[src/rtl/squeeze_bias_relu.sv]
// Post-MAC stage: adds sign-magnitude channel bias, applies ReLU and saturates
// to 16 bits, streaming results over a valid/ready handshake.
module squeeze_bias_relu #(
  parameter int NUM_CH     = 112,
  parameter int NUM_PIX    = 169,
  parameter int ACC_W      = 32,
  parameter int BIAS_SHIFT = 0,
  parameter int OUT_SHIFT  = 0
) (
  input  logic                    clk,
  input  logic                    rst,
  input  logic                    start,
  input  logic [NUM_CH-1:0][15:0] bias_mem,
  input  logic signed [ACC_W-1:0] acc_data,
  input  logic                    acc_valid,
  output logic                    acc_ready,
  output logic [15:0]             out_data,
  output logic [6:0]              out_ch,
  output logic                    out_valid,
  input  logic                    out_ready,
  output logic                    busy,
  output logic                    done
);

  localparam int CH_W  = (NUM_CH  > 1) ? $clog2(NUM_CH)  : 1;
  localparam int PIX_W = (NUM_PIX > 1) ? $clog2(NUM_PIX) : 1;
  localparam logic [CH_W-1:0]  CH_LAST  = CH_W'(NUM_CH - 1);
  localparam logic [PIX_W-1:0] PIX_LAST = PIX_W'(NUM_PIX - 1);
  localparam logic signed [ACC_W:0] MAX_OUT = 32767;

  localparam logic [1:0] S_IDLE  = 2'd0;
  localparam logic [1:0] S_RUN   = 2'd1;
  localparam logic [1:0] S_DRAIN = 2'd2;
  localparam logic [1:0] S_DONE  = 2'd3;

  logic [1:0]              state_q, state_d;
  logic [CH_W-1:0]         ch_cnt_q, ch_cnt_d;
  logic [PIX_W-1:0]        pix_cnt_q, pix_cnt_d;
  logic signed [ACC_W:0]   s1_sum_q, s1_sum_d;
  logic [CH_W-1:0]         s1_ch_q, s1_ch_d;
  logic                    s1_valid_q, s1_valid_d;
  logic [15:0]             out_data_q, out_data_d;
  logic [6:0]              out_ch_q, out_ch_d;
  logic                    out_valid_q, out_valid_d;

  logic                    adv, accept;
  logic [15:0]             bias_w;
  logic signed [15:0]      bias_mag, bias_tc;
  logic signed [ACC_W:0]   bias_ext, acc_ext, t;

  // One global enable: both stages move together or hold together.
  assign adv       = !out_valid_q || out_ready;
  assign acc_ready = (state_q == S_RUN) && adv;
  assign accept    = acc_valid && acc_ready;

  // Sign-magnitude to two's complement; 0x8000 maps to 0 naturally.
  assign bias_w   = bias_mem[ch_cnt_q];
  assign bias_mag = {1'b0, bias_w[14:0]};
  assign bias_tc  = bias_w[15] ? -bias_mag : bias_mag;
  assign bias_ext = {{(ACC_W-15){bias_tc[15]}}, bias_tc};
  assign acc_ext  = {acc_data[ACC_W-1], acc_data};
  assign t        = s1_sum_q >>> OUT_SHIFT;

  always_comb begin
    state_d     = state_q;
    ch_cnt_d    = ch_cnt_q;
    pix_cnt_d   = pix_cnt_q;
    s1_sum_d    = s1_sum_q;
    s1_ch_d     = s1_ch_q;
    s1_valid_d  = s1_valid_q;
    out_data_d  = out_data_q;
    out_ch_d    = out_ch_q;
    out_valid_d = out_valid_q;

    case (state_q)
      S_IDLE: if (start) begin
        state_d   = S_RUN;
        ch_cnt_d  = '0;
        pix_cnt_d = '0;
      end
      S_RUN: if (accept) begin
        if (ch_cnt_q == CH_LAST) begin
          ch_cnt_d  = '0;
          pix_cnt_d = pix_cnt_q + PIX_W'(1);
          if (pix_cnt_q == PIX_LAST) state_d = S_DRAIN;
        end else begin
          ch_cnt_d = ch_cnt_q + CH_W'(1);
        end
      end
      S_DRAIN: if (!s1_valid_q && !out_valid_q) state_d = S_DONE;
      default: state_d = S_IDLE;
    endcase

    if (adv) begin
      s1_sum_d    = acc_ext + (bias_ext <<< BIAS_SHIFT);
      s1_ch_d     = ch_cnt_q;
      s1_valid_d  = accept;
      if (t[ACC_W])       out_data_d = 16'd0;
      else if (t > MAX_OUT) out_data_d = 16'd32767;
      else                out_data_d = t[15:0];
      out_ch_d    = 7'(s1_ch_q);
      out_valid_d = s1_valid_q;
    end
  end

  always_ff @(posedge clk) begin
    if (rst) begin
      state_q     <= S_IDLE;
      ch_cnt_q    <= '0;
      pix_cnt_q   <= '0;
      s1_sum_q    <= '0;
      s1_ch_q     <= '0;
      s1_valid_q  <= 1'b0;
      out_data_q  <= '0;
      out_ch_q    <= '0;
      out_valid_q <= 1'b0;
    end else begin
      state_q     <= state_d;
      ch_cnt_q    <= ch_cnt_d;
      pix_cnt_q   <= pix_cnt_d;
      s1_sum_q    <= s1_sum_d;
      s1_ch_q     <= s1_ch_d;
      s1_valid_q  <= s1_valid_d;
      out_data_q  <= out_data_d;
      out_ch_q    <= out_ch_d;
      out_valid_q <= out_valid_d;
    end
  end

  assign out_data  = out_data_q;
  assign out_ch    = out_ch_q;
  assign out_valid = out_valid_q;
  assign busy      = (state_q == S_RUN) || (state_q == S_DRAIN);
  assign done      = (state_q == S_DONE);

endmodule
[config.mk]
export PLATFORM = ihp-sg13g2
export DESIGN_NAME = squeeze_bias_relu
export DESIGN_NICKNAME = d
export VERILOG_FILES = /design/src/rtl/squeeze_bias_relu.sv
export SDC_FILE = /design/constraint.sdc
export NUM_CORES = 1
export LEC_CHECK = 0
export BUFFER_PORTS_ARGS = -buffer_cell sg13g2_buf_2
export CAP_MARGIN = 20
export CORE_AREA = 18 18 616 619
export DETAILED_ROUTE_END_ITERATION = 8
export DIE_AREA = 0 0 634 637
export GPL_TIMING_DRIVEN = 0
export PLACE_DENSITY_LB_ADDON = 0.08
export SKIP_CTS_REPAIR_TIMING = 1
export SLEW_MARGIN = 20
export SYNTH_ARGS = -nofsm -noshare
export SYNTH_HDL_FRONTEND = slang
export SYNTH_SLANG_ARGS = --single-unit
[constraint.sdc]
create_clock -name clk -period 5.8 [get_ports clk]
set_input_delay 1.16 -clock clk [delete_from_list [all_inputs] [get_ports clk]]
set_output_delay 1.16 -clock clk [all_outputs]
set_load 0.01 [all_outputs]
==> flow_metrics.py, run 1 <==
metrics = {
    "routing": {
        "wl_um": 399000,
        "antenna_left": 0,
        "wire_per_inst_um": 92.9,
        "viasPerCell": 6.63,
        "vias": 28486,
        "post-route-drc-count": 0,
        "drt_iter0_markers": 2002,
        "dr.pass1.iters": 4,
    },
    "critical_path": {
        "crit_path_end_kind": "register",
        "cp_top_family": "buffers and inverters",
        "worstSetupPathType": "reg2reg",
        "worst_setup_path_start_kind": "register",
        "slowest_stage": "mux4_1",
        "critPathArrivalTime_ps": 5580,
        "cp.required_ps": 5890,
        "slowest_delay_ps": 260,
        "cp_max_fo": 8,
        "path_buf_inv": 19,
        "cp_common_cell": "buf_2",
    },
    "clock_network": {
        "ctsRootBufferMaster": "buf_16",
        "cts_tree": "built",
        "worstSkewPairLatency_ps": 230,
        "numCtsBuffers": 17,
        "cts_sinks": 81,
        "clk_pin_slew_ps": 30,
        "cts_buffer_depth": 2,
        "h-tree-depth": 4,
    },
    "status": {
        "status": "finished with violations",
        "violations": "fanout limit",
    },
    "sta": {
        "whs_ps": 292,
        "layout_min_cycle_time_ps": 5480,
        "finalSetupTns_ps": 0,
        "finalClockSkew_ps": 7.58,
        "finalSetupViolCount": 0,
        "drv_slew": 0,
        "tightestPinTransition_ps": 1070,
        "drv_fanout": 3,
        "fmax_mhz": 182,
        "hold_viol": 0,
        "period_share_pct": 94.5,
        "max_slew_margin_pct": 57.2,
    },
    "logic_synthesis": {
        "yosysWarnings": 1,
        "postSynthCellCount": 2114,
        "syn-cell-area_mm2": 0.0391,
        "synth-main-ff-cell": "dfrbpq_1",
        "yosysSeqAreaShare_pct": 10.2,
        "synthDistinctLibCells": 40,
        "syn_avg_cell_area_um2": 18.5,
        "ys_seq_elements": 81,
    },
    "worst_hold_path": {
        "min-delay-path-class": "reg2reg",
    },
    "placement": {
        "place_inst": 4220,
        "dp_hpwl_um": 366000,
        "gp_congestion": 0.659,
        "portBuffers": 1829,
    },
    "power": {
        "p_sw_mw": 1.85,
        "leakage_nw": 18900,
        "ir_drop_mv": 2.04,
        "power_frac_comb_pct": 68.1,
        "clockPowerShare_pct": 13.7,
        "powerDensity_mw_per_mm2": 81.8,
        "pwr-share-seq_pct": 18.2,
        "p_int_mw": 3.03,
        "swShare_pct": 37.8,
        "finalPower_mw": 4.90,
    },
    "global_routing": {
        "grt_pass1_wl_um": 471000,
        "overflow": 0,
        "first_global_vias": 30852,
        "gr-usage-all-layers_pct": 12.2,
        "grt_antenna_before_repair": 71,
        "grt_max_degree": 17,
    },
    "floorplan": {
        "pin_count": 1856,
        "die_y_um": 637,
        "fp.coreArea_mm2": 0.357,
        "dieArea_mm2": 0.404,
        "taps": 0,
        "die_w_um": 634,
        "num_rows": 158,
        "start_util_pct": 10.9,
    },
    "cells_and_area": {
        "finalNetCount": 6105,
        "syn2layout_area_growth_pct": 53.4,
        "finalNonFillerCells": 4295,
        "drive_above_1_share_pct": 51.4,
    },
    "flow_run": {
        "cap_viol_max_count": 0,
    },
}
## path summary, 6_finish.rpt
| path | start | end | slack [ps] | cells after the start |
|---|---|---|---|---|
| min reg2reg | s1_ch_q[2] | s1_ch_q[2] | 290 | 2 |
| max | ch_cnt_q[1] | s1_sum_q[24] | 320 | 34 |
| min | s1_ch_q[2] | s1_ch_q[2] | 290 | 2 |
| max reg2reg | ch_cnt_q[1] | s1_sum_q[24] | 320 | 34 |
## tightest hold or removal path, stage by stage (launching register included)
cell and delay, ps:
dfrbpq_1 170, nand2_1 30, a21oi_1 50
## power groups by stage
stage	sequential (mW)	combinational [mW]	clock, mW
floorplan	0.889	1.82	0
global placement	0.899	3.12	0
detailed placement	0.899	3.31	0
CTS	0.894	3.32	0.664
global route	0.899	3.56	0.688
finish	0.893	3.33	0.670
## synth_stat cells, types with 9 or more instances
| cell | count | area (µm²) |
|---|---|---|
| inv_1 | 40 | 218 |
| dfrbpq_1 | 81 | 3970 |
| buf_8 | 59 | 1390 |
| buf_1 | 97 | 704 |
| nand2_1 | 149 | 1080 |
| a221oi_1 | 36 | 523 |
| buf_16 | 31 | 1410 |
| or2_1 | 15 | 136 |
| nand4_1 | 35 | 381 |
| nand3_1 | 63 | 572 |
| a22oi_1 | 60 | 651 |
| o21ai_1 | 108 | 980 |
| a21o_1 | 16 | 203 |
| nand3b_1 | 12 | 152 |
| mux2_1 | 146 | 2650 |
| nor2_1 | 185 | 1340 |
| mux4_1 | 443 | 16900 |
| xnor2_1 | 48 | 697 |
| or4_1 | 12 | 174 |
| buf_2 | 49 | 445 |
| xor2_1 | 9 | 131 |
| nor4_1 | 33 | 359 |
| or3_1 | 9 | 114 |
| and2_1 | 32 | 290 |
| a21oi_1 | 86 | 780 |
| nand2b_1 | 63 | 572 |
| nor3_1 | 68 | 617 |
| buf_4 | 45 | 653 |
| nor2b_1 | 34 | 308 |
| and3_1 | 13 | 165 |
## through the flow
step	worst slack, ps	utilization (%)	area (µm²)
floorplan	1850	-	39600
global placement	283	15.8	56200
detailed placement	-3720	16.2	57700
CTS	-3740	16.4	58600
global route	-4.42	16.8	59900
finish	317	16.8	59900
## flip-flops by register name (all words and copies together) (netlist names)
name        flops
pix_cnt_q       8
s1_valid_q      1
out_data       15
s1_sum_q       33
out_valid       1
state_q         2
out_ch          7
ch_cnt_q        7
s1_ch_q         7
## layout by cell type, fill, tap and decap left out, types with 9 or more instances in the layout
| cell type | count |
|---|---|
| nand4_1 | 35 |
| nand3b_1 | 12 |
| nor2_1 | 180 |
| nor3_1 | 67 |
| o21ai_1 | 108 |
| dfrbpq_1 | 81 |
| tiehi | 81 |
| or2_1 | 15 |
| buf_8 | 89 |
| a22oi_1 | 60 |
| buf_16 | 49 |
| buf_2 | 1929 |
| inv_1 | 55 |
| and2_1 | 32 |
| a221oi_1 | 36 |
| nor2b_1 | 34 |
| and3_1 | 13 |
| mux2_1 | 146 |
| or4_1 | 12 |
| mux4_1 | 443 |
| nand3_1 | 63 |
| xnor2_1 | 48 |
| or3_1 | 9 |
| buf_1 | 197 |
| nand2_1 | 149 |
| buf_4 | 97 |
| nand2b_1 | 62 |
| xor2_1 | 9 |
| nor4_1 | 28 |
| a21oi_1 | 85 |
| a21o_1 | 15 |
| nor2_2 | 11 |
## final cells by class
type	instances	area (µm²)
repair buffers	2063	19200
clock inverters	15	81.6
clock buffers	17	771
tie cells	82	595
multi-input cells	1707	30300
fillers	26506	297000
diodes	6	32.7
plain buffers	281	4680
flip-flops and latches	81	3970
inverters	43	240
## per-layer routing
metal | GRT usage (%) | routed length (µm) | part of all wire (%) | up-vias
Metal2 | 26.6 | 192000 | 48 | 14541
Metal1 | - | - | - | 13166
Metal5 | 0.0297 | 693 | 0.17 | -
Metal3 | 22.3 | 200000 | 50 | 685
Metal4 | 0.0578 | 5720 | 1.4 | 94
## kinds of logic after synthesis
| group | after synthesis | share of synthesized area [%] |
|---|---|---|
| buffers and inverters | 324 | 12.4 |
| muxes | 589 | 50.0 |
| AOI/OAI and AO/OA | 311 | 8.22 |
| xor gates and xnor gates | 57 | 2.12 |
| and+or+nand+nor | 750 | 17.1 |
| other | 2 | 0.0372 |
| DFF | 81 | 10.2 |
No activity file was read; power rests on OpenSTA's default activity.
==> run 2: changes to the inputs <==
==> constraint.sdc (replaced) <==
create_clock -name clk -period 5.2 [get_ports clk]
set_input_delay 1.04 -clock clk [delete_from_list [all_inputs] [get_ports clk]]
set_output_delay 1.04 -clock clk [all_outputs]
set_load 0.01 [all_outputs]
==> run 2 against run 1 <==
Net effect: largest power group unchanged; first-iteration DRC count rose by 3.6%; worst setup slack lost 50 ps; maximum frequency up 11%; die area is the same; the flow still finishes with violations (fanout limit); power grew 14%; cell count is 0.88% higher; critical path depth shrank 2; design area up 3.1%; non-clock buffer count grew 41; combinational power increased by 15%; global-route usage did not move; core utilization grew 0.51 points.
==> flow_metrics.py, run 2 (synthesis results as in run 1) <==
metrics = {
    "power": {
        "swShare_pct": 37.3,
        "powerDensity_mw_per_mm2": 90.5,
        "pwr-share-seq_pct": 17.9,
        "finalPower_mw": 5.59,
        "ir_drop_mv": 2.27,
        "p_int_mw": 3.49,
        "p_sw_mw": 2.08,
        "leakage_nw": 18800,
        "clockPowerShare_pct": 13.3,
        "power_frac_comb_pct": 68.8,
    },
    "cells_and_area": {
        "largest_register": "s1_sum_q",
        "largest_reg_flops": 33,
        "layout_common_cells": "buf_2, mux4_1, buf_1",
        "multi_input_area_mm2": 0.0304,
        "fillers": 26401,
        "finalNonFillerCells": 4333,
        "syn2layout_area_growth_pct": 58.1,
        "drive_above_1_share_pct": 52.1,
        "finalNetCount": 6146,
        "fin_util_pct": 17.3,
        "mostFrequentLayoutCell": "buf_2",
        "regArea_mm2": 0.00397,
        "fin_area_mm2": 0.0617,
    },
    "global_routing": {
        "grt_max_degree": 17,
        "overflow": 0,
        "first_global_vias": 30852,
        "grt_pass1_wl_um": 471000,
        "gr-usage-all-layers_pct": 12.2,
        "grt_antenna_before_repair": 67,
    },
    "critical_path": {
        "crit_path_end_kind": "register",
        "critPathArrivalTime_ps": 5030,
        "worstSetupPathType": "reg2reg",
        "slowest_stage": "a221oi_1",
        "cp_max_fo": 8,
        "slowest_delay_ps": 530,
        "cp.required_ps": 5290,
        "worst_setup_path_start_kind": "register",
    },
    "floorplan": {
        "pin_count": 1856,
        "start_util_pct": 10.9,
        "taps": 0,
        "num_rows": 158,
        "dieArea_mm2": 0.404,
        "fp.coreArea_mm2": 0.357,
        "die_w_um": 634,
        "die_y_um": 637,
    },
    "sta": {
        "period_share_pct": 94.9,
        "tightestPinTransition_ps": 729,
        "finalClockSkew_ps": 7.89,
        "drv_fanout": 2,
        "drv_slew": 0,
        "max_slew_margin_pct": 70.9,
        "fmax_mhz": 203,
        "layout_min_cycle_time_ps": 4930,
        "whs_ps": 292,
        "hold_viol": 0,
        "finalSetupViolCount": 0,
    },
    "placement": {
        "portBuffers": 1829,
        "gp_congestion": 0.659,
        "place_area_mm2": 0.0577,
        "dp_hpwl_um": 366000,
        "place_inst": 4220,
    },
    "routing": {
        "post-route-drc-count": 0,
        "dr.pass1.iters": 4,
        "vias": 28789,
        "viasPerCell": 6.64,
        "drt_iter0_markers": 2075,
        "antenna_left": 0,
        "wl_metal2_um": 192000,
        "wl_metal3_um": 200000,
        "dr_wl_metal4_um": 5870,
        "wl_um": 399000,
        "wire_per_inst_um": 92.1,
    },
    "status": {
        "violations": "fanout limit",
        "status": "finished with violations",
    },
    "clock_network": {
        "h-tree-depth": 4,
        "numCtsBuffers": 17,
        "ctsRootBufferMaster": "buf_16",
        "cts_sinks": 81,
        "worstSkewPairLatency_ps": 230,
        "cts_tree": "built",
        "clk_pin_slew_ps": 30,
        "cts_buffer_depth": 2,
    },
    "worst_hold_path": {
        "min-delay-path-class": "reg2reg",
    },
    "flow_run": {
        "cap_viol_max_count": 0,
    },
}
-- run 2: power groups by stage --
stage	sequential, mW	clock (mW)	combinational, mW
floorplan	0.992	0	2.03
global placement	1.00	0	3.47
detailed placement	1.00	0	3.70
CTS	0.997	0.740	3.71
global route	1.00	0.768	4.11
finish	0.997	0.745	3.84
-- run 2: critical path: cells and delay by family, from the launching register on --
kind	cells	cell delay (ps)
buffers and inverters	16	2210
AO/OA/AOI/OAI	9	1450
AND/OR/NAND/NOR	5	510
multiplexers	1	220
flip-flops	1	200
XOR/XNOR	1	180
-- run 2: worst paths after layout --
path	start	endpoint	slack (ps)	cells past startpoint
worst min register to register	s1_ch_q[2]	s1_ch_q[2]	290	2
worst max register to register	ch_cnt_q[1]	s1_sum_q[24]	270	32
worst max-delay path	ch_cnt_q[1]	s1_sum_q[24]	270	32
worst min-delay path	s1_ch_q[2]	s1_ch_q[2]	290	2
-- run 2: metrics by stage --
stage	setup slack [ps]	setup TNS, ps
6_report	266	0
4_1_cts	-4340	-117820
3_5_place_dp	-4320	-116540
3_3_place_gp	-197	-1010
2_1_floorplan	1370	0
5_1_grt	-33.3	-64.2
-- run 2: layer usage --
metal / up-vias / GRT usage [%] / share of wire [%]
Metal1: 13257 / - / -
Metal2: 14705 / 26.6 / 48
Metal3: 728 / 22.3 / 50
Metal4: 99 / 0.0578 / 1.5
Metal5: - / 0.0297 / 0.26
-- run 2: layout make-up --
class                      instances  area share (%)
antenna                            3          0.0265
sequential                        81            6.44
clock buffer                      17            1.25
inverter                          43           0.394
clock inverter                    15           0.132
tie                               82           0.964
timing repair buffer            2107            33.4
buffer                           278            8.22
multi-input combinational       1707            49.2
